This run uses the ASAP7 PDK with modified .lib files. The gates' delay, capacitance and power values were changed, so the results differ from those of the original ASAP7. The other PDK files (.lef, .gds, wire RC) are unchanged.

<file path="config.mk">
export PLATFORM = asap7
export DESIGN_NAME = hamming_enc_ctrl
export DESIGN_NICKNAME = d
export VERILOG_FILES = /design/src/rtl/hamming_enc_ctrl.sv
export SDC_FILE = /design/constraint.sdc
export NUM_CORES = 1
export LEC_CHECK = 0
export BC_NLDM_LIB_FILES = /design/modified/asap7sc7p5t_AO_RVT_FF_nldm_211120.lib /design/modified/asap7sc7p5t_INVBUF_RVT_FF_nldm_220122.lib /design/modified/asap7sc7p5t_OA_RVT_FF_nldm_211120.lib /design/modified/asap7sc7p5t_SIMPLE_RVT_FF_nldm_211120.lib /design/modified/asap7sc7p5t_SEQ_RVT_FF_nldm_220123.lib
export BUFFER_PORTS_ARGS = -buffer_cell BUFx2_ASAP7_75t_R
export CAP_MARGIN = 10
export CORE_ASPECT_RATIO = 1.4
export CORE_MARGIN = 1.5
export CORE_UTILIZATION = 28
export CORNER = BC
export CTS_CLUSTER_SIZE = 28
export DETAILED_ROUTE_END_ITERATION = 10
export PLACE_DENSITY = 0.47
export SETUP_SLACK_MARGIN = 15.0
export SLEW_MARGIN = 20
export SYNTH_ARGS = -nofsm -noshare
export SYNTH_HDL_FRONTEND = slang
export SYNTH_SLANG_ARGS = --single-unit
</file>
<file path="constraint.sdc">
# times in ps, capacitances in fF
create_clock -name clk -period 210 [get_ports clk]
set_clock_uncertainty 15 [all_clocks]
set_input_delay 42 -clock clk [delete_from_list [all_inputs] [get_ports clk]]
set_output_delay 42 -clock clk [all_outputs]
set_load 3 [all_outputs]
</file>
<file path="src/rtl/hamming_enc_ctrl.sv">
// hamming_enc_ctrl: sequencing controller for the protected Hamming encode path.
// Authenticates a serial security code, buffers the 4-bit user word, strobes the
// datapath register load, captures the 7-bit codeword and presents it on a
// valid/ready output.
//
// Configuration macro: HAMMING_ENC_CTRL_LOCKOUT_EN
//   defined   - consecutive failures are counted and MAX_FAILS of them lock the
//               block out for LOCK_CYCLES clocks.
//   undefined - no failure counter or lockout; locked is tied to 0.
//
// Ports:
//   clk          rising-edge clock
//   rst          asynchronous active-low reset
//   start        begin transaction (sampled in IDLE only)
//   data_in      user word, captured with start
//   code_bit     serial security-code bit, MSB first
//   code_valid   code_bit qualifier (honoured in COLLECT only)
//   hamming_out  codeword from the hamming instance
//   reg_data     buffered word to register.in
//   load         one-cycle load strobe to register
//   enc_data     captured codeword
//   enc_valid    enc_data valid
//   enc_ready    downstream accepts enc_data
//   busy         high in every state except IDLE
//   auth_fail    one-cycle pulse on a code mismatch
//   locked       high while locked out
module hamming_enc_ctrl #(
  parameter int unsigned          CODE_LEN    = 4,
  parameter logic [CODE_LEN-1:0]  CODE        = CODE_LEN'(4'b1011),
  parameter int unsigned          MAX_FAILS   = 3,
  parameter int unsigned          LOCK_CYCLES = 16
) (
  input  logic       clk,
  input  logic       rst,
  input  logic       start,
  input  logic [3:0] data_in,
  input  logic       code_bit,
  input  logic       code_valid,
  input  logic [6:0] hamming_out,
  output logic [3:0] reg_data,
  output logic       load,
  output logic [6:0] enc_data,
  output logic       enc_valid,
  input  logic       enc_ready,
  output logic       busy,
  output logic       auth_fail,
  output logic       locked
);

  localparam int unsigned BW = $clog2(CODE_LEN + 1);

  // Elaboration-time parameter range guard.
  if (CODE_LEN < 1 || CODE_LEN > 8 || MAX_FAILS < 1 || LOCK_CYCLES < 1) begin : g_bad_cfg
    $error("hamming_enc_ctrl: parameter out of range");
  end

  typedef enum logic [2:0] {
    S_IDLE    = 3'd0,
    S_COLLECT = 3'd1,
    S_CHECK   = 3'd2,
    S_LOAD    = 3'd3,
    S_CAPTURE = 3'd4,
    S_OUT     = 3'd5,
    S_LOCKED  = 3'd6
  } state_e;

  state_e              state_q, state_d;
  logic [3:0]          data_q, data_d;
  logic [BW-1:0]       bit_cnt_q, bit_cnt_d;
  logic [CODE_LEN-1:0] shift_q, shift_d;
  logic [6:0]          enc_data_q, enc_data_d;
  logic                enc_valid_q, enc_valid_d;
  logic                load_q, load_d;
  logic                busy_q, busy_d;
  logic                auth_fail_q, auth_fail_d;

`ifdef HAMMING_ENC_CTRL_LOCKOUT_EN
  localparam int unsigned FW = $clog2(MAX_FAILS + 1);
  localparam int unsigned LW = $clog2(LOCK_CYCLES + 1);

  logic [FW-1:0] fail_cnt_q, fail_cnt_d;
  logic [LW-1:0] lock_cnt_q, lock_cnt_d;
  logic          locked_q, locked_d;
`endif

  // Next-state and next-output logic; outputs are decoded from the next state
  // so every output comes straight from a flop.
  always_comb begin
    state_d     = state_q;
    data_d      = data_q;
    bit_cnt_d   = bit_cnt_q;
    shift_d     = shift_q;
    enc_data_d  = enc_data_q;
    enc_valid_d = enc_valid_q;
`ifdef HAMMING_ENC_CTRL_LOCKOUT_EN
    fail_cnt_d  = fail_cnt_q;
    lock_cnt_d  = lock_cnt_q;
`endif

    case (state_q)
      S_IDLE: begin
        if (start) begin
          data_d    = data_in;
          bit_cnt_d = '0;
          shift_d   = '0;
          state_d   = S_COLLECT;
        end
      end
      S_COLLECT: begin
        if (code_valid) begin
          shift_d   = CODE_LEN'({shift_q, code_bit});
          bit_cnt_d = bit_cnt_q + BW'(1);
          if (bit_cnt_q == BW'(CODE_LEN - 1)) state_d = S_CHECK;
        end
      end
      S_CHECK: begin
        if (shift_q == CODE) begin
          state_d = S_LOAD;
        end else begin
`ifdef HAMMING_ENC_CTRL_LOCKOUT_EN
          if (fail_cnt_q != FW'(MAX_FAILS)) fail_cnt_d = fail_cnt_q + FW'(1);
          if (FW'(fail_cnt_q + FW'(1)) == FW'(MAX_FAILS)) begin
            lock_cnt_d = '0;
            state_d    = S_LOCKED;
          end else begin
            state_d = S_IDLE;
          end
`else
          state_d = S_IDLE;
`endif
        end
      end
      S_LOAD: begin
        state_d = S_CAPTURE;
      end
      S_CAPTURE: begin
        enc_data_d  = hamming_out;
        enc_valid_d = 1'b1;
        state_d     = S_OUT;
      end
      S_OUT: begin
        if (enc_ready) begin
          enc_valid_d = 1'b0;
`ifdef HAMMING_ENC_CTRL_LOCKOUT_EN
          fail_cnt_d  = '0;
`endif
          state_d     = S_IDLE;
        end
      end
`ifdef HAMMING_ENC_CTRL_LOCKOUT_EN
      S_LOCKED: begin
        // lock_cnt is 0 on the first LOCKED cycle, so this gives LOCK_CYCLES cycles.
        if (lock_cnt_q == LW'(LOCK_CYCLES - 1)) begin
          lock_cnt_d = '0;
          fail_cnt_d = '0;
          state_d    = S_IDLE;
        end else begin
          lock_cnt_d = lock_cnt_q + LW'(1);
        end
      end
`endif
      default: begin
        state_d = S_IDLE;
      end
    endcase

    load_d      = (state_d == S_LOAD);
    busy_d      = (state_d != S_IDLE);
    // The mismatch verdict is taken on the final shifted value as CHECK is entered.
    auth_fail_d = (state_d == S_CHECK) && (shift_d != CODE);
`ifdef HAMMING_ENC_CTRL_LOCKOUT_EN
    locked_d    = (state_d == S_LOCKED);
`endif
  end

  // State and output registers.
  always_ff @(posedge clk or negedge rst) begin
    if (!rst) begin
      state_q     <= S_IDLE;
      data_q      <= '0;
      bit_cnt_q   <= '0;
      shift_q     <= '0;
      enc_data_q  <= '0;
      enc_valid_q <= 1'b0;
      load_q      <= 1'b0;
      busy_q      <= 1'b0;
      auth_fail_q <= 1'b0;
`ifdef HAMMING_ENC_CTRL_LOCKOUT_EN
      fail_cnt_q  <= '0;
      lock_cnt_q  <= '0;
      locked_q    <= 1'b0;
`endif
    end else begin
      state_q     <= state_d;
      data_q      <= data_d;
      bit_cnt_q   <= bit_cnt_d;
      shift_q     <= shift_d;
      enc_data_q  <= enc_data_d;
      enc_valid_q <= enc_valid_d;
      load_q      <= load_d;
      busy_q      <= busy_d;
      auth_fail_q <= auth_fail_d;
`ifdef HAMMING_ENC_CTRL_LOCKOUT_EN
      fail_cnt_q  <= fail_cnt_d;
      lock_cnt_q  <= lock_cnt_d;
      locked_q    <= locked_d;
`endif
    end
  end

  assign reg_data  = data_q;
  assign load      = load_q;
  assign enc_data  = enc_data_q;
  assign enc_valid = enc_valid_q;
  assign busy      = busy_q;
  assign auth_fail = auth_fail_q;
`ifdef HAMMING_ENC_CTRL_LOCKOUT_EN
  assign locked    = locked_q;
`else
  assign locked    = 1'b0;
`endif

endmodule

</file>
<file path="asap7_excerpts/config.mk">
# From asap7/config.mk (excerpt)
# The design's config.mk overrides what is set with ?=.
export DONT_USE_CELLS          = *x1p*_ASAP7* *xp*_ASAP7*
export DONT_USE_CELLS          += SDF* ICG*
export MIN_ROUTING_LAYER       ?= M2
export MIN_CLK_ROUTING_LAYER   ?= M4
export MAX_ROUTING_LAYER       ?= M7
</file>
<file path="asap7_excerpts/tech.lef">
# From asap7/lef/asap7_tech_1x_201209.lef (excerpt)
LAYER M2
  TYPE ROUTING ;
  DIRECTION HORIZONTAL ;
  WIDTH 0.018 ;
  PITCH 0.045 0.036 ;
END M2
LAYER M3
  TYPE ROUTING ;
  DIRECTION VERTICAL ;
  PITCH 0.036 ;
  WIDTH 0.018 ;
END M3
LAYER M4
  TYPE ROUTING ;
  DIRECTION HORIZONTAL ;
  PITCH 0.048 ;
  WIDTH 0.024 ;
END M4
LAYER M5
  TYPE ROUTING ;
  DIRECTION VERTICAL ;
  PITCH 0.048 ;
  WIDTH 0.024 ;
END M5
LAYER M6
  TYPE ROUTING ;
  DIRECTION HORIZONTAL ;
  PITCH 0.064 ;
  WIDTH 0.032 ;
END M6
LAYER M7
  TYPE ROUTING ;
  DIRECTION VERTICAL ;
  PITCH 0.064 ;
  WIDTH 0.032 ;
  TYPE ROUTING ;
  DIRECTION VERTICAL ;
END M7
# From asap7/lef/asap7sc7p5t_28_R_1x_220121a.lef (excerpt)
SITE asap7sc7p5t
  CLASS CORE ;
  SIZE 0.054 BY 0.270 ;
END asap7sc7p5t
</file>
<file path="asap7_excerpts/setRC.tcl">
# From asap7/setRC.tcl (excerpt)
# kohm/um and fF/um, for estimates until the routed wires are extracted.
set_layer_rc -layer M2 -resistance 4.62311E-02 -capacitance 1.84542E-01
set_layer_rc -layer M3 -resistance 3.63251E-02 -capacitance 1.53955E-01
set_layer_rc -layer M4 -resistance 2.03083E-02 -capacitance 1.89434E-01
set_layer_rc -layer M5 -resistance 1.93005E-02 -capacitance 1.71593E-01
set_layer_rc -layer M6 -resistance 1.18619E-02 -capacitance 1.76146E-01
set_layer_rc -layer M7 -resistance 1.25311E-02 -capacitance 1.47030E-01
set_wire_rc -signal -resistance 3.23151E-02 -capacitance 1.73323E-01
set_wire_rc -clock -resistance 5.13971E-02 -capacitance 1.44549E-01
</file>
<file path="asap7_excerpts/modified/cells.lib">
/* modified .lib: these are not the original PDK's values */
/* An excerpt, not the whole library; the values are the modified ones that the flow read. Cells:
   for some kinds of gate, the type with the most instances after synthesis of run 1. Some cells of
   the worst setup path after layout of run 1 are included. Some of that path's arcs have their
   delay table, with only the index points near the path's slews and loads. Of an arc's conditions,
   only those that set its delay on the path are kept. The other tables are samples, cut to their
   first index points. All files have the units and conditions of the first. Everything else is left
   out. */
/* /design/modified/asap7sc7p5t_AO_RVT_FF_nldm_211120.lib (modified) */
library (asap7sc7p5t_AO_RVT_FF_nldm_211120) {
  delay_model : table_lookup;
  capacitive_load_unit (1,ff);
  leakage_power_unit : "1pW";
  time_unit : "1ps";
  voltage_unit : "1V";
  nom_voltage : 0.77;
  lu_table_template (delay_template_7x7_x1) {
    variable_1 : input_net_transition;
    variable_2 : total_output_net_capacitance;
  }
  power_lut_template (power_template_7x7_x1) {
    variable_1 : input_transition_time;
    variable_2 : total_output_net_capacitance;
  }
  cell (AO21x1_ASAP7_75t_R) {
    area : 0.08748;
    leakage_power () {
      value : 75.4539;
    }
    pin (Y) {
      direction : output;
      function : "(A1 * A2) + (B)";
      timing () {
        related_pin : "B";
        timing_sense : positive_unate;
        timing_type : combinational;
        when : "(!A1 * A2)";
        cell_rise (delay_template_7x7_x1) {
          index_1 ("5, 10, 20");
          index_2 ("0.72, 1.44");
          values ( \
            "12.1013, 14.5989", \
            "13.8432, 16.3079", \
            "16.3254, 18.8411" \
          );
        }
      }
      internal_power () {
        related_pin : "B";
        when : "(!A1 * !A2)";
        rise_power (power_template_7x7_x1) {
          index_1 ("5, 10");
          index_2 ("0.72, 1.44, 2.88");
          values ( \
            "0.156949, 0.164333, 0.170736", \
            "0.149413, 0.155489, 0.162117" \
          );
        }
      }
    }
    pin (A1) {
      direction : input;
      capacitance : 0.682009;
      rise_capacitance : 0.682009;
      fall_capacitance : 0.672757;
    }
    pin (A2) {
      direction : input;
      capacitance : 0.69759;
      rise_capacitance : 0.69759;
      fall_capacitance : 0.697401;
    }
    pin (B) {
      direction : input;
      capacitance : 0.697909;
      rise_capacitance : 0.6895;
      fall_capacitance : 0.697909;
    }
  }
  cell (AO32x1_ASAP7_75t_R) {
    area : 0.11664;
    pin (Y) {
      direction : output;
      function : "(A1 * A2 * A3) + (B1 * B2)";
      timing () {
        related_pin : "A3";
        timing_sense : positive_unate;
        timing_type : combinational;
        when : "(A1 * A2 * !B1 * !B2)";
        cell_rise (delay_template_7x7_x1) {
          index_1 ("5, 10");
          index_2 ("0.72, 1.44");
          values ( \
            "20.0205, 22.9754", \
            "20.8698, 23.829" \
          );
        }
      }
    }
    pin (A1) {
      direction : input;
      capacitance : 0.611526;
      rise_capacitance : 0.606136;
      fall_capacitance : 0.611526;
    }
    pin (A2) {
      direction : input;
      capacitance : 0.516711;
      rise_capacitance : 0.516711;
      fall_capacitance : 0.513027;
    }
    pin (A3) {
      direction : input;
      capacitance : 0.569193;
      rise_capacitance : 0.569193;
      fall_capacitance : 0.565215;
    }
    pin (B1) {
      direction : input;
      capacitance : 0.5345;
      rise_capacitance : 0.533675;
      fall_capacitance : 0.5345;
    }
    pin (B2) {
      direction : input;
      capacitance : 0.487398;
      rise_capacitance : 0.487398;
      fall_capacitance : 0.481751;
    }
  }
}
/* /design/modified/asap7sc7p5t_INVBUF_RVT_FF_nldm_220122.lib (modified) */
library (asap7sc7p5t_INVBUF_RVT_FF_nldm_211120) {
  lu_table_template (delay_template_7x7_x1) {
    variable_1 : input_net_transition;
    variable_2 : total_output_net_capacitance;
  }
  power_lut_template (power_template_7x7_x1) {
    variable_1 : input_transition_time;
    variable_2 : total_output_net_capacitance;
  }
  cell (BUFx2_ASAP7_75t_R) {
    area : 0.0729;
    leakage_power () {
      value : 74.8016;
    }
    pin (Y) {
      direction : output;
      function : "A";
    }
    pin (A) {
      direction : input;
      capacitance : 0.600124;
      rise_capacitance : 0.600124;
      fall_capacitance : 0.599774;
    }
  }
  cell (BUFx3_ASAP7_75t_R) {
    area : 0.08748;
    pin (Y) {
      direction : output;
      function : "A";
      timing () {
        related_pin : "A";
        timing_sense : positive_unate;
        timing_type : combinational;
        cell_rise (delay_template_7x7_x1) {
          index_1 ("20, 40, 80");
          index_2 ("2.88, 5.76, 11.52");
          values ( \
            "12.7713, 14.8879, 18.7307", \
            "15.4238, 17.5642, 21.4743", \
            "18.8763, 21.0743, 24.9994" \
          );
        }
      }
    }
    pin (A) {
      direction : input;
      capacitance : 0.721254;
      rise_capacitance : 0.721101;
      fall_capacitance : 0.721254;
    }
  }
  cell (INVx1_ASAP7_75t_R) {
    area : 0.04374;
    leakage_power () {
      value : 37.8348;
    }
    pin (Y) {
      direction : output;
      function : "!A";
      timing () {
        related_pin : "A";
        timing_sense : negative_unate;
        timing_type : combinational;
        cell_rise (delay_template_7x7_x1) {
          index_1 ("5, 10");
          index_2 ("0.72, 1.44, 2.88");
          values ( \
            "4.16993, 5.75549, 8.86027", \
            "5.35659, 7.10565, 10.1964" \
          );
        }
      }
      internal_power () {
        related_pin : "A";
        rise_power (power_template_7x7_x1) {
          index_1 ("5, 10, 20");
          index_2 ("0.72, 1.44");
          values ( \
            "0.265394, 0.273331", \
            "0.255529, 0.260306", \
            "0.258975, 0.260841" \
          );
        }
      }
    }
    pin (A) {
      direction : input;
      capacitance : 0.594833;
      rise_capacitance : 0.5948;
      fall_capacitance : 0.594833;
    }
  }
}
/* /design/modified/asap7sc7p5t_OA_RVT_FF_nldm_211120.lib (modified) */
library (asap7sc7p5t_OA_RVT_FF_nldm_211120) {
  lu_table_template (delay_template_7x7_x1) {
    variable_1 : input_net_transition;
    variable_2 : total_output_net_capacitance;
  }
  cell (OA211x2_ASAP7_75t_R) {
    area : 0.11664;
    leakage_power () {
      value : 94.4882;
    }
    pin (Y) {
      direction : output;
      function : "(A1 * B * C) + (A2 * B * C)";
      timing () {
        related_pin : "A2";
        timing_sense : positive_unate;
        timing_type : combinational;
        cell_rise (delay_template_7x7_x1) {
          index_1 ("10, 20, 40");
          index_2 ("1.44, 2.88, 5.76");
          values ( \
            "13.8779, 15.8519, 19.1494", \
            "15.8323, 17.7928, 21.0671", \
            "18.7072, 20.7172, 24.0522" \
          );
        }
      }
    }
    pin (A1) {
      direction : input;
      capacitance : 0.606106;
      rise_capacitance : 0.601036;
      fall_capacitance : 0.606106;
    }
    pin (A2) {
      direction : input;
      capacitance : 0.638869;
      rise_capacitance : 0.638475;
      fall_capacitance : 0.638869;
    }
    pin (B) {
      direction : input;
      capacitance : 0.489459;
      rise_capacitance : 0.489459;
      fall_capacitance : 0.481926;
    }
    pin (C) {
      direction : input;
      capacitance : 0.500932;
      rise_capacitance : 0.500932;
      fall_capacitance : 0.491839;
    }
  }
}
/* /design/modified/asap7sc7p5t_SIMPLE_RVT_FF_nldm_211120.lib (modified) */
library (asap7sc7p5t_SIMPLE_RVT_FF_nldm_250407) {
  lu_table_template (delay_template_7x7) {
    variable_1 : input_net_transition;
    variable_2 : total_output_net_capacitance;
  }
  cell (AND2x2_ASAP7_75t_R) {
    area : 0.08748;
    cell_leakage_power : 92.3034;
    leakage_power () {
      value : 92.3034;
    }
    pin (Y) {
      direction : output;
      function : "(A * B)";
    }
    pin (A) {
      direction : input;
      capacitance : 0.52594;
      rise_capacitance : 0.52594;
      fall_capacitance : 0.515439;
    }
    pin (B) {
      direction : input;
      capacitance : 0.53662;
      rise_capacitance : 0.535809;
      fall_capacitance : 0.53662;
    }
  }
  cell (AND4x2_ASAP7_75t_R) {
    area : 0.11664;
    pin (Y) {
      direction : output;
      function : "(A * B * C * D)";
      timing () {
        related_pin : "D";
        timing_sense : positive_unate;
        timing_type : combinational;
        cell_rise (delay_template_7x7) {
          index_1 ("10, 20, 40");
          index_2 ("2.88, 5.76");
          values ( \
            "34.4147, 40.4855", \
            "35.6045, 41.6732", \
            "37.5232, 43.6499" \
          );
        }
      }
    }
    pin (A) {
      direction : input;
      capacitance : 0.610869;
      rise_capacitance : 0.609864;
      fall_capacitance : 0.610869;
    }
    pin (B) {
      direction : input;
      capacitance : 0.570687;
      rise_capacitance : 0.570687;
      fall_capacitance : 0.560526;
    }
    pin (C) {
      direction : input;
      capacitance : 0.568571;
      rise_capacitance : 0.568571;
      fall_capacitance : 0.558081;
    }
    pin (D) {
      direction : input;
      capacitance : 0.585061;
      rise_capacitance : 0.585061;
      fall_capacitance : 0.57369;
    }
  }
  cell (NAND2x1_ASAP7_75t_R) {
    area : 0.08748;
    cell_leakage_power : 54.0369;
    leakage_power () {
      value : 54.0369;
    }
    pin (Y) {
      direction : output;
      function : "(!A) + (!B)";
      timing () {
        related_pin : "A";
        timing_sense : negative_unate;
        timing_type : combinational;
        cell_rise (delay_template_7x7) {
          index_1 ("5, 10");
          index_2 ("0.72, 1.44");
          values ( \
            "7.13454, 8.97662", \
            "8.64246, 10.4955" \
          );
        }
      }
    }
    pin (A) {
      direction : input;
      capacitance : 1.15451;
      rise_capacitance : 1.15451;
      fall_capacitance : 1.11848;
    }
    pin (B) {
      direction : input;
      capacitance : 1.15619;
      rise_capacitance : 1.15447;
      fall_capacitance : 1.15619;
    }
  }
  cell (NOR2x1_ASAP7_75t_R) {
    area : 0.08748;
    cell_leakage_power : 31.6523;
    leakage_power () {
      value : 31.6523;
    }
    pin (Y) {
      direction : output;
      function : "(!A * !B)";
      timing () {
        related_pin : "A";
        timing_sense : negative_unate;
        timing_type : combinational;
        cell_rise (delay_template_7x7) {
          index_1 ("5, 10, 20");
          index_2 ("0.72, 1.44");
          values ( \
            "6.72714, 8.60009", \
            "7.93548, 9.86821", \
            "9.49221, 11.7966" \
          );
        }
      }
    }
    pin (A) {
      direction : input;
      capacitance : 1.02407;
      rise_capacitance : 0.989585;
      fall_capacitance : 1.02407;
    }
    pin (B) {
      direction : input;
      capacitance : 1.03794;
      rise_capacitance : 1.03794;
      fall_capacitance : 1.0361;
    }
  }
  cell (OR3x1_ASAP7_75t_R) {
    area : 0.08748;
    cell_leakage_power : 71.3506;
    leakage_power () {
      value : 71.3506;
    }
    pin (Y) {
      direction : output;
      function : "(A) + (B) + (C)";
      timing () {
        related_pin : "A";
        timing_sense : positive_unate;
        timing_type : combinational;
        cell_rise (delay_template_7x7) {
          index_1 ("5, 10");
          index_2 ("0.72, 1.44");
          values ( \
            "8.98698, 10.8595", \
            "10.253, 12.1279" \
          );
        }
      }
    }
    pin (A) {
      direction : input;
      capacitance : 0.614473;
      rise_capacitance : 0.614473;
      fall_capacitance : 0.613319;
    }
    pin (B) {
      direction : input;
      capacitance : 0.576396;
      rise_capacitance : 0.565372;
      fall_capacitance : 0.576396;
    }
    pin (C) {
      direction : input;
      capacitance : 0.607492;
      rise_capacitance : 0.595173;
      fall_capacitance : 0.607492;
    }
  }
  cell (TIEHIx1_ASAP7_75t_R) {
    area : 0.04374;
    cell_leakage_power : 0.726471;
    leakage_power () {
      value : 0.726471;
    }
    pin (H) {
      direction : output;
      function : "1";
    }
  }
}
/* /design/modified/asap7sc7p5t_SEQ_RVT_FF_nldm_220123.lib (modified) */
library (asap7sc7p5t_SEQ_RVT_FF_nldm_220123) {
  lu_table_template (delay_template_7x7) {
    variable_1 : input_net_transition;
    variable_2 : total_output_net_capacitance;
  }
  power_lut_template (passive_power_template_7x1) {
    variable_1 : input_transition_time;
  }
  cell (DFFASRHQNx1_ASAP7_75t_R) {
    area : 0.37908;
    leakage_power () {
      value : 152.537;
    }
    pin (QN) {
      direction : output;
      function : "IQN";
      timing () {
        related_pin : "CLK";
        timing_sense : non_unate;
        timing_type : rising_edge;
        cell_rise (delay_template_7x7) {
          index_1 ("20, 40");
          index_2 ("2.88, 5.76");
          values ( \
            "39.9275, 47.5739", \
            "43.0308, 50.6767" \
          );
        }
      }
    }
    pin (CLK) {
      direction : input;
      capacitance : 0.447805;
      rise_capacitance : 0.447805;
      fall_capacitance : 0.447633;
      internal_power () {
        when : "(!D * !RESETN * !SETN * !QN)";
        rise_power (passive_power_template_7x1) {
          index_1 ("5, 10, 20");
          values ( \
            "0.62886, 0.619761, 0.610947" \
          );
        }
      }
    }
    pin (D) {
      direction : input;
      capacitance : 0.554852;
      rise_capacitance : 0.554852;
      fall_capacitance : 0.552255;
    }
    pin (RESETN) {
      direction : input;
      capacitance : 0.714589;
      rise_capacitance : 0.714589;
      fall_capacitance : 0.71227;
    }
    pin (SETN) {
      direction : input;
      capacitance : 1.03637;
      rise_capacitance : 1.03428;
      fall_capacitance : 1.03637;
    }
    ff (IQN,IQNN) {
      clear : "!SETN";
      clocked_on : "CLK";
      next_state : "!D";
      preset : "!RESETN";
    }
  }
}
</file>
The following results are with the modified .lib, not the original.
# Word-level counts from Yosys, hierarchy flattened
# Index checks and enable logic that the tools add are counted.
[word_totals]
in_bits = 17
word_cells = 45
regBits = 25
out_inout_bits = 16
[op_classes]
n_reduce_logical = 8
add_sub_neg = 1
eq_ne = 13
mux = 14
[ops]
columns = ["cell", "n"]
rows = [
  ["two-way mux 3 bit", 6],
  ["one-hot mux 3 bit (6 select lines)", 1],
  ["== test 3 x 2 -> 1 bit, second input constant", 5],
  ["two-way mux 4 bit", 2],
  ["one-hot mux 4 bit (2 select lines)", 1],
  ["== test 3 bit, second input constant", 2],
  ["!= test 2 bit, second input constant", 3],
  ["one-hot mux 3 bit (2 select lines)", 1],
  ["== test 4 bit, second input constant", 1],
  ["!= test 4 bit, second input constant", 1],
  ["AND reduction 2 bit", 2],
  ["nonzero test 2 bit", 2],
  ["adder 3 x 1 -> 3 bit, second input constant", 1],
  ["== test 3 x 1 -> 1 bit, second input constant", 1],
  ["zero test 3 bit", 1],
  ["AND reduction 3 bit", 1],
  ["nonzero test 3 bit", 1],
  ["two-way mux 2 bit", 1],
  ["one-hot mux 1 bit (2 select lines)", 1],
  ["logical AND 1 bit", 1],
  ["two-way mux 1 bit", 1],
]

# Depth between registers and ports, before layout
# Gate-level depths: netlist of run 1.
[depth]
ltp_word = 6
depth_mapped = 7

# Worst setup path before layout of run 1
# No wires, ideal clock.
[synth_path]
kind = "reg-to-reg"
startpoint = "register state_q[0]"
endpoint = "register bit_cnt_q[2]"
synth_period_minus_slack_ps = 154.0
setup_time_ps = 4.3
arrival_time_ps = 134.7
path_stages_with_launch = 5
setup_slack_ps = 56.0
n_path_buf = 0
path_cell_list = "DFFASRHQNx1 > AND4x2 > AO31x2 > AOI21x1 > AO21x2"
[synth_via]
elab_chain_cells = 3
elab_cells_between_ends = 7
cone_classes = "3 x eq/ne; 1 x mux; 3 x reduce/logical"
[synth_rtl]
columns = ["element", "line_no", "rtl"]
rows = [
  ["start: declaration", "67", "state_e state_q, state_d;"],
  ["start signal: assignment", "194", "state_q <= state_d;"],
  ["== test 3 x 1 -> 1 bit or zero test 3 bit (tied branches)", "100", "case (state_q)"],
  ["!= test 2 bit (no source line) or nonzero test 2 bit (tied branches)", "--", ""],
  ["AND reduction 3 bit (no source line)", "--", ""],
  ["end signal: assignment", "196", "bit_cnt_q <= bit_cnt_d;"],
  ["end: declaration", "69", "logic [BW-1:0] bit_cnt_q, bit_cnt_d;"],
]
# Several ways; a longest one is shown, not always the timed one.
# A chain may end at the register's enable or synchronous reset.

# Worst setup path after layout of run 1
[layout_path]
startpoint = "register state_q[0]"
endpoint = "register bit_cnt_q[1]"
# The elaborated chain is that of the path after synthesis.

# Use of the excerpt's cells after synthesis of run 1
[synth_cells_by_type]
columns = ["cell", "n", "area_um2"]
rows = [
  ["INVx1", 28, 1.225],
  ["DFFASRHQNx1", 25, 9.477],
  ["AO21x1", 18, 1.575],
  ["NOR2x1", 13, 1.137],
  ["AND2x2", 4, 0.350],
  ["OR3x1", 4, 0.350],
  ["AO32x1", 3, 0.350],
  ["OA211x2", 3, 0.350],
  ["BUFx2", 3, 0.219],
  ["BUFx3", 2, 0.175],
  ["NAND2x1", 2, 0.175],
  ["AND4x2", 1, 0.117],
  ["TIEHIx1", 1, 0.044],
  ["other types (17)", 24, 2.756],
  ["total", 131, 18.298],
]

# Cell delays on the worst setup path of the routed design of run 1
# With extracted wires. A load is pins plus wire; the timer also models wire resistance, so a delay can differ from the table's value at that load.
[layout_path_start]
kind = "reg-to-reg"
launch_clk_at_ps = 27.8
[layout_path_arcs]
columns = ["cell", "pins", "edge_in_out", "input_wire_delay_ps", "input_transition_ps", "load_cap_fF", "arc_delay_ps", "out_arrival_ps"]
rows = [
  ["DFFASRHQNx1", "CLK to QN", "rise to rise", 0.0, 24.3, 5.52, 47.4, 75.1],
  ["AND4x2", "D to Y", "rise to rise", 0.3, 34.5, 4.30, 39.8, 115.2],
  ["BUFx3", "A to Y", "rise to rise", 0.5, 24.6, 8.45, 16.5, 132.2],
  ["OA211x2", "A2 to Y", "rise to rise", 0.8, 16.2, 0.74, 14.1, 147.1],
  ["AO21x1", "B to Y", "rise to rise", 0.1, 5.6, 0.70, 12.2, 159.4],
  ["AO32x1", "A3 to Y", "rise to rise", 0.1, 9.3, 0.73, 20.8, 180.3],
]
[layout_capture]
arrival_time_ps = 180.3
required_ps = 213.3
setup_slack_ps = 33.0

The following results are with the modified .lib, not the original.
==> flow_metrics.tcl, run 1 <==
set metrics [dict create \
    timing.setup.tns_ps 0 \
    drv_slew 0 \
    area_growth_pct 28.8 \
    rsz0062_at_grt "no" \
    grt_overflow 0 \
    routed_wl_um 383 \
    async_flop_share 1.00 \
    route.m3.wl_um 184 \
    seqPwrFrac 0.475 \
    layout-drive-gt1-share 0.305 \
    p_switching_mw 0.350 \
    core-area_um2 62.5 \
    combPwrFrac 0.449 \
    path_class "flop to flop" \
    whs_ps 6.00 \
    die_area_um2 124 \
    clock_path_buffers 2 \
    critPathMaxFanout 9 \
    nets 205 \
    netlist_instances 131 \
    worst_pin_slew_ps 57.4 \
    route.m4.wl_um 27 \
    multi_input_area_um2 6.82 \
    final-hold-violation-count 0 \
    drv_cap 0 \
    ys_dominant_reg_cell "DFFASRHQNx1" \
    cp_data_required_time_ps 213 \
    antenna_cells 0 \
    cts.sinks 25 \
    firstDrtPassIters 4 \
    cts_root_buf "BUFx2" \
    post_cts_resize_count 0 \
    yosysWarnings 1 \
    clk_latency_ps 28 \
    grt_use_total 0.0381 \
    postRouteAntennaNets 0 \
    port_buffers 31 \
    start_kind "flop" \
    timing.final.crit_share 0.843 \
    synth.yosys.seq_area_share 0.518 \
    status "finished clean" \
    htree_levels 1 \
    fillers 326 \
    cts_tree "done" \
    cp.arrival_ps 180 \
    maxSlewHeadroom 0.821 \
    grt_max_degree 26 \
    initial_core_util 0.293 \
    viasPerCell 5.14 \
    wl_per_cell_um 1.50 \
    drt_iter0_drc 50 \
    die_x_um 9.83 \
    cts_setup_buffers 0 \
    drc 0 \
    layout.area.seq_um2 9.48 \
    fin_cells 255 \
    dp.cells 251 \
    power.ir.vdd_worst_mv 6.98 \
    grt_pass1_vias 1259 \
    cts_hold_buffers 0 \
    internal_power_mw 0.857 \
    synth_seq_cells 25 \
    min_period_ps 177 \
    wl_m2_um 147 \
    via_count 1311 \
    gp_congestion 0.493 \
    endpoint_kind "flop" \
    io_pins 33 \
    min_path_type "primary input to async pin" \
    syn_avg_cell_area_um2 0.140 \
    grt_pass1_wl_um 611 \
    cts_made_buffers 3 \
    clk_pin_slew_worst_paths_ps 24 \
    die_height_um 12.6 \
    fmaxAchievable_ghz 5.65 \
    power.density_nw_per_um2 51200 \
    synth_cell_types 30 \
    netlist_area_um2 18.3 \
    p_leak_nw 8.91 \
    finalSetupViolCount 0 \
    p_clk_frac 0.076 \
    dp_hpwl_um 302 \
    num_rows 34 \
    swShare 0.290 \
]
[synth_stat cells, drive strengths merged, types with 2 or more instances]
| master | count | area [µm²] |
|---|---|---|
| BUF | 7 | 0.685 |
| DFFASRHQN | 25 | 9.48 |
| NAND2 | 2 | 0.175 |
| AOI21 | 2 | 0.233 |
| AND3 | 4 | 0.365 |
| OR3 | 4 | 0.350 |
| AO21 | 20 | 1.78 |
| OR2 | 3 | 0.262 |
| NOR2 | 13 | 1.14 |
| AND2 | 4 | 0.350 |
| AO32 | 3 | 0.350 |
| OA211 | 3 | 0.350 |
| AND4 | 2 | 0.219 |
| INV | 28 | 1.22 |
[metrics by stage]
stage	worst slack, ps	cell area [µm²]	total power [mW]	utilization
after floorplan	56.0	19.3	1.01	-
after global placement	34.5	23.3	1.12	0.372
after detailed placement	32.9	23.3	1.13	0.372
after CTS	34.9	23.6	1.21	0.377
after global routing	29.3	23.6	1.24	0.377
final	33.0	23.6	1.21	0.377
[path summary, 6_finish.rpt]
| kind | from | endpoint | slack (ps) | cells past startpoint |
|---|---|---|---|---|
| worst max register to register | state_q[0]$_DFF_PN0_ | bit_cnt_q[1]$_DFFE_PN0P_ | 33 | 5 |
| min in group clk | data_in[1] | reg_data[1]$_DFFE_PN0P_ | 11 | 2 |
| worst max-delay path | state_q[0]$_DFF_PN0_ | bit_cnt_q[1]$_DFFE_PN0P_ | 33 | 5 |
| worst min register to register | shift_q[3]$_DFF_PN0_ | shift_q[3]$_DFF_PN0_ | 20 | 1 |
| worst min-delay path | rst | state_q[0]$_DFF_PN0_ | 6 | 1 |
| max in group asynchronous | rst | bit_cnt_q[1]$_DFFE_PN0P_ | 163 | 1 |
[final cells by class]
cell class | instances | share of cell area
inverter | 28 | 0.0520
timing repair buffer | 35 | 0.111
tie | 26 | 0.0483
clock inverter | 1 | 0.00371
tap | 68 | 0.0842
multi-input combinational | 69 | 0.290
clock buffer | 3 | 0.00928
sequential | 25 | 0.402
[per-layer routing]
layer  global-route usage  vias up  share of wire
M3                 0.0769       82           0.48
M7                      0        -              0
M4                 0.0120       27          0.070
M5                 0.0183        0          0.057
M6                      0        0              0
M2                 0.0787      692           0.38
M1                      -      510              -
[state kept, by name, indices dropped and copies added, names as in the netlist]
name / cells
auth_fail: 1
bit_cnt_q: 3
busy: 1
enc_data: 7
enc_valid: 1
load: 1
reg_data: 4
shift_q: 4
state_q: 3
[cell usage in the layout (no fill, tap or decap)]
cell type,n
OAI21x1,1
AND3x2,1
OA21x2,1
AND3x1,3
AO21x1,18
AND2x2,4
AO32x1,3
OA33x2,1
NOR2x1,13
OA22x2,1
AND4x1,1
BUFx2,34
NAND2x1,2
AND4x2,1
INVx4,1
TIEHIx1,25
OR2x2,3
OA211x2,3
DFFASRHQNx1,25
AOI21x1,2
AO221x1,1
OR3x1,4
BUFx3,4
AO21x2,2
AO31x2,1
OAI22x1,1
AND5x1,1
OR4x1,1
INVx1,28
TIELOx1,1
[power by group through the flow]
stage          sequential [mW]  combinational [mW]  clock (mW)
5_1_grt                  0.580               0.565      0.0987
4_1_cts                  0.574               0.545      0.0943
3_5_place_dp             0.583               0.545           0
3_3_place_gp             0.583               0.539           0
2_1_floorplan            0.577               0.438           0
6_report                 0.573               0.542      0.0915
[worst max-delay path: stages, from the launching register on]
cell and delay (ps):
DFFASRHQNx1 47, AND4x2 40, BUFx3 16, OA211x2 14, AO21x1 12, AO32x1 21
[cells by family after synthesis]
kind of cell           after synthesis  share of synthesized area
buffers and inverters               35                      0.104
flip-flops                          25                      0.518
AND/OR/NAND/NOR                     34                      0.168
other                                2                    0.00478
AO/OA/AOI/OAI                       35                      0.205
Note: power is estimated with default switching activity, not from simulation.
==> inputs of run 2 (changes only) <==
clock period = 167 ps   (was 210 ps; I/O delays follow)
The following results are with the modified .lib, not the original.
==> run 2 against run 1 <==
Compared with the run above:
- critical endpoint is now bit_cnt_q[2]$_DFFE_PN0P_
- via count up 3.8%
- core utilization up 2.4 points
- maximum frequency is 12% higher
- setup slack worse by 24 ps
- routed wire length increased by 1.3%
- global-route usage barely moved
- non-clock buffer count grew 9
- sequential share of layout area fell by 2.4 points
- critical path type unchanged
- total power is 38% higher
- sequential cell count did not move
==> flow_metrics.tcl, run 2 (same netlist as run 1, synthesis figures left out) <==
set metrics [dict create \
    initial_core_util 0.293 \
    cts.sinks 25 \
    total_power_mw 1.67 \
    wl_per_cell_um 1.47 \
    io_pins 33 \
    grt_pass1_wl_um 623 \
    routed_wl_um 388 \
    grt_pass1_vias 1329 \
    die_x_um 9.83 \
    p_leak_nw 10.1 \
    nets 214 \
    grt_overflow 0 \
    drv_cap 0 \
    core-area_um2 62.5 \
    cp.arrival_ps 167 \
    power.density_nw_per_um2 66600 \
    cp-startpoint "state_q[0]$_DFF_PN0_" \
    power.ir.vdd_worst_mv 8.36 \
    final-hold-violation-count 0 \
    timing.final.crit_share 0.947 \
    worst_pin_slew_ps 55.0 \
    r2r-start "state_q[0]$_DFF_PN0_" \
    largest_reg_flops 7 \
    layout-drive-gt1-share 0.347 \
    seqPwrFrac 0.430 \
    r2r_slack_ps 9 \
    internal_power_mw 1.21 \
    worstHoldPathCells 2 \
    cts_root_buf "BUFx2" \
    timing.setup.tns_ps 0 \
    fmaxAchievable_ghz 6.32 \
    die_area_um2 124 \
    drv_slew 0 \
    final_common_cell "BUFx2" \
    holdPathEnd "reg_data[1]$_DFFE_PN0P_" \
    status "finished clean" \
    rsz0062_at_grt "yes" \
    clk_pin_slew_worst_paths_ps 22 \
    maxSlewHeadroom 0.828 \
    r2r_end "bit_cnt_q[2]$_DFFE_PN0P_" \
    gp_congestion 0.494 \
    die_height_um 12.6 \
    layout_common_cells "36 x BUFx2, 27 x INVx1, 25 x DFFASRHQNx1, 25 x TIEHIx1, 18 x AO21x1" \
    min_period_ps 158 \
    slowest_delay_ps 35 \
    crit_chain "BUFx3 > AND4x2 > AO31x2 > AOI21x1 > AO21x2" \
    drc 0 \
    cp_data_required_time_ps 176 \
    combPwrFrac 0.488 \
    htree_levels 1 \
    critPathSlowestCell "AND4x2" \
    firstDrtPassIters 2 \
    swShare 0.275 \
    drt_iter0_drc 45 \
    endpoint_kind "flop" \
    num_rows 34 \
    via_count 1361 \
    area_growth_pct 36.9 \
    clk_latency_ps 26 \
    port_buffers 31 \
    critPathMaxFanout 7 \
    viasPerCell 5.16 \
    fillers 343 \
    worstHoldStart "data_in[1]" \
    cts_tree "done" \
    path_class "flop to flop" \
    cts_made_buffers 3 \
    clock_path_buffers 2 \
    dp_hpwl_um 296 \
    p_switching_mw 0.458 \
    antenna_cells 0 \
    finalSetupViolCount 0 \
    min_path_type "primary input to flop" \
    postRouteAntennaNets 0 \
    start_kind "flop" \
    r2r_cells 5 \
    p_clk_frac 0.082 \
    grt_use_total 0.0380 \
    grt_max_degree 26 \
]
[run 2: layout make-up]
cell class	instances	area (µm²)	area share
flip-flops and latches	25	9.48	0.378
repair buffers	44	3.75	0.150
multi-input cells	69	7.10	0.283
well taps	68	1.98	0.0792
clock buffers	4	0.365	0.0146
inverters	28	1.24	0.0495
tie cells	26	1.14	0.0454
[run 2: metrics by stage]
step	hold slack (ps)	worst slack (ps)	instance area, µm²	util	cells
2_1_floorplan	5.05	13.3	19.3	-	155
3_3_place_gp	19.4	6.13	23.3	0.374	252
3_5_place_dp	19.4	1.30	23.3	0.374	252
4_1_cts	3.61	9.01	24.3	0.388	260
5_1_grt	2.86	5.99	25.0	0.401	264
6_report	4.26	8.78	25.0	0.401	264
[run 2: power by group through the flow]
stage,clock (mW),combinational [mW],sequential [mW]
after floorplan,0,0.550,0.725
after global placement,0,0.684,0.737
after detailed placement,0,0.691,0.738
after CTS,0.140,0.748,0.716
after global routing,0.145,0.844,0.724
final,0.137,0.814,0.716
[run 2: what timing repair did]
| action | in CTS | in global routing |
|---|---|---|
| pin swaps | 4 | 6 |
| endpoints found under the hold margin | 13 | 0 |
| setup buffers | 3 | 3 |
| setup endpoints to repair | 8 | 14 |
| gates resized for setup | 3 | 4 |
| gates cloned | 0 | 1 |
| hold buffers | 1 | 0 |
[run 2: per-layer routing]
layer / vias to the layer above / part of all wire / routed length (µm) / GRT usage
M1: 528 / - / - / -
M2: 750 / 0.41 / 158 / 0.0789
M3: 63 / 0.49 / 190 / 0.0784
M4: 20 / 0.057 / 22 / 0.0107
M5: 0 / 0.046 / 18 / 0.0167
M6: 0 / 0 / 0 / 0
M7: - / 0 / 0 / 0
[run 2: worst max path at each step]
stage | endpoint | slack, ps
floorplan | auth_fail$_DFF_PN0_ | 13
global placement | bit_cnt_q[1]$_DFFE_PN0P_ | 6
detailed placement | bit_cnt_q[1]$_DFFE_PN0P_ | 1
CTS | bit_cnt_q[2]$_DFFE_PN0P_ | 9
global route | bit_cnt_q[2]$_DFFE_PN0P_ | 6
finish | bit_cnt_q[2]$_DFFE_PN0P_ | 9
[run 2: critical path, delay by kind of cell (launching register included)]
family / cells / cell delay (ps)
AO/OA/AOI/OAI: 3 / 59
flip-flops: 1 / 33
buffers and inverters: 1 / 12
AND/OR/NAND/NOR: 1 / 35
==> inputs of run 3 (changes only) <==
--- a/config.mk
+++ b/config.mk
@@ -17,5 +17,4 @@
 export PLACE_DENSITY = 0.47
 export SETUP_SLACK_MARGIN = 15.0
-export SLEW_MARGIN = 20
 export SYNTH_ARGS = -nofsm -noshare
 export SYNTH_HDL_FRONTEND = slang
==> constraint.sdc (replaced) <==
# times in ps, capacitances in fF
create_clock -name clk -period 167 [get_ports clk]
set_clock_uncertainty 15 [all_clocks]
set_input_delay 16.7 -clock clk [delete_from_list [all_inputs] [get_ports clk]]
set_output_delay 16.7 -clock clk [all_outputs]
set_load 3 [all_outputs]
The following results are with the modified .lib, not the original.
==> run 3 against run 2 <==
Compared with the run above:
- via count is 7.1% higher
- maximum frequency is 1.0% higher
- final area is 6.5% higher
- first-iteration DRC count is 29% lower
- sequential cell count stayed put
- largest cell class unchanged
==> flow_metrics.tcl, run 3 (same netlist as run 1, synthesis figures left out) <==
set metrics [dict create \
    port_buffers 31 \
    viasPerCell 5.01 \
    grt_overflow 0 \
    final-hold-violation-count 0 \
    cts.sinks 25 \
    path_depth 4 \
    status "finished clean" \
    drv_cap 0 \
    gp_congestion 0.497 \
    layout-drive-gt1-share 0.426 \
    p_leak_nw 10.9 \
    grt_use_total 0.0393 \
    nets 241 \
    r2r_cells 4 \
    cp.arrival_ps 157 \
    grt_pass1_wl_um 660 \
    min_period_ps 157 \
    io_pins 33 \
    largest_reg_flops 7 \
    cts_root_buf "BUFx2" \
    combPwrFrac 0.485 \
    initial_core_util 0.293 \
    clock_path_buffers 2 \
    postRouteAntennaNets 0 \
    path_class "flop to flop" \
    rsz0062_at_grt "yes" \
    cp-startpoint "state_q[0]$_DFF_PN0_" \
    area_growth_pct 45.8 \
    start_kind "flop" \
    timing.setup.tns_ps 0 \
    internal_power_mw 1.15 \
    dp.cells 253 \
    htree_levels 1 \
    drv_slew 0 \
    p_switching_mw 0.448 \
    power.ir.vdd_worst_mv 7.42 \
    power.density_nw_per_um2 59900 \
    critPathTopFamily "compound AO/OA/AOI/OAI gates" \
    timing.final.crit_share 0.938 \
    clk_pin_slew_worst_paths_ps 20 \
    fmaxAchievable_ghz 6.39 \
    swShare 0.281 \
    r2r_slack_ps 10 \
    finalSetupViolCount 0 \
    maxSlewHeadroom 0.825 \
    die_height_um 12.6 \
    r2r_end "auth_fail$_DFF_PN0_" \
    drc 0 \
    die_area_um2 124 \
    whs_ps 1.40 \
    cp_num_buf_inv 0 \
    layout_common_cells "63 x BUFx2, 28 x INVx1, 25 x DFFASRHQNx1, 25 x TIEHIx1, 18 x AO21x1" \
    core-area_um2 62.5 \
    worst_pin_slew_ps 56.0 \
    clk_latency_ps 25 \
    cts_made_buffers 3 \
    endpoint_kind "flop" \
    crit_chain "AND4x2 > AO31x2 > OA33x2 > OA21x2" \
    cts_tree "done" \
    slowest_delay_ps 42 \
    die_x_um 9.83 \
    total_power_mw 1.60 \
    antenna_cells 0 \
    p_clk_frac 0.064 \
    wl_per_cell_um 1.37 \
    seqPwrFrac 0.451 \
    min_path_type "primary input to flop" \
    crit_path_end "auth_fail$_DFF_PN0_" \
    drt_iter0_drc 32 \
    routed_wl_um 399 \
    num_rows 34 \
    dp_hpwl_um 300 \
    cp_data_required_time_ps 168 \
    fin_cells 291 \
    r2r-start "state_q[0]$_DFF_PN0_" \
    grt_max_degree 26 \
    grt_pass1_vias 1417 \
    critPathMaxFanout 5 \
    via_count 1458 \
    firstDrtPassIters 2 \
    critPathSlowestCell "DFFASRHQNx1" \
    final_common_cell "BUFx2" \
]
-- run 3: final cells by class --
type	count	area, µm²
Timing Repair Buffer	71	5.37
Tap cell	68	1.98
Clock inverter	1	0.0437
Multi-Input combinational cell	69	7.22
Fill cell	341	35.8
Inverter	28	1.24
Clock buffer	3	0.219
Sequential cell	25	9.48
Tie cell	26	1.14
-- run 3: worst min-delay path by stage --
stage           from              endpoint  slack (ps)  cells past startpoint
2_1_floorplan    rst   auth_fail$_DFF_PN0_         -12                      0
3_3_place_gp     rst  shift_q[3]$_DFF_PN0_          11                      1
6_report       start  shift_q[3]$_DFF_PN0_           1                      4
4_1_cts        start  shift_q[3]$_DFF_PN0_         0.4                      4
3_5_place_dp     rst  shift_q[3]$_DFF_PN0_          11                      1
5_1_grt        start  shift_q[3]$_DFF_PN0_         0.3                      4
-- run 3: stage by stage --
step	setup WS [ps]	utilization	area, µm²
finish	10.4	0.427	26.7
global route	8.09	0.427	26.7
CTS	10.9	0.418	26.1
detailed placement	9.34	0.375	23.4
global placement	10.9	0.375	23.4
floorplan	13.3	-	19.3
-- run 3: power groups by stage --
stage / registers (mW) / logic [mW] / clock network (mW)
finish: 0.721 / 0.774 / 0.103
global placement: 0.734 / 0.697 / 0
global route: 0.728 / 0.806 / 0.113
floorplan: 0.725 / 0.550 / 0
detailed placement: 0.736 / 0.702 / 0
CTS: 0.721 / 0.758 / 0.108
-- run 3: per-layer routing --
layer	track usage	routed length, µm
M2	0.0819	154
M6	0	0
M4	0.00937	22
M7	0	0
M3	0.0839	204
M5	0.0144	17
-- run 3: what timing repair did --
| item | CTS | global route |
|---|---|---|
| hold buffers | 28 | 0 |
| gates resized for setup | 1 | 4 |
| setup endpoints to repair | 8 | 14 |
| gates cloned | 0 | 1 |
| pin swaps | 5 | 7 |
| hold endpoints to repair | 39 | 0 |
| setup buffers | 3 | 2 |
-- run 3: tightest hold or removal path: cells and delay by family --
family	cells	cell delay (ps)
AOI/OAI and AO/OA	2	20
buffers and inverters	2	16
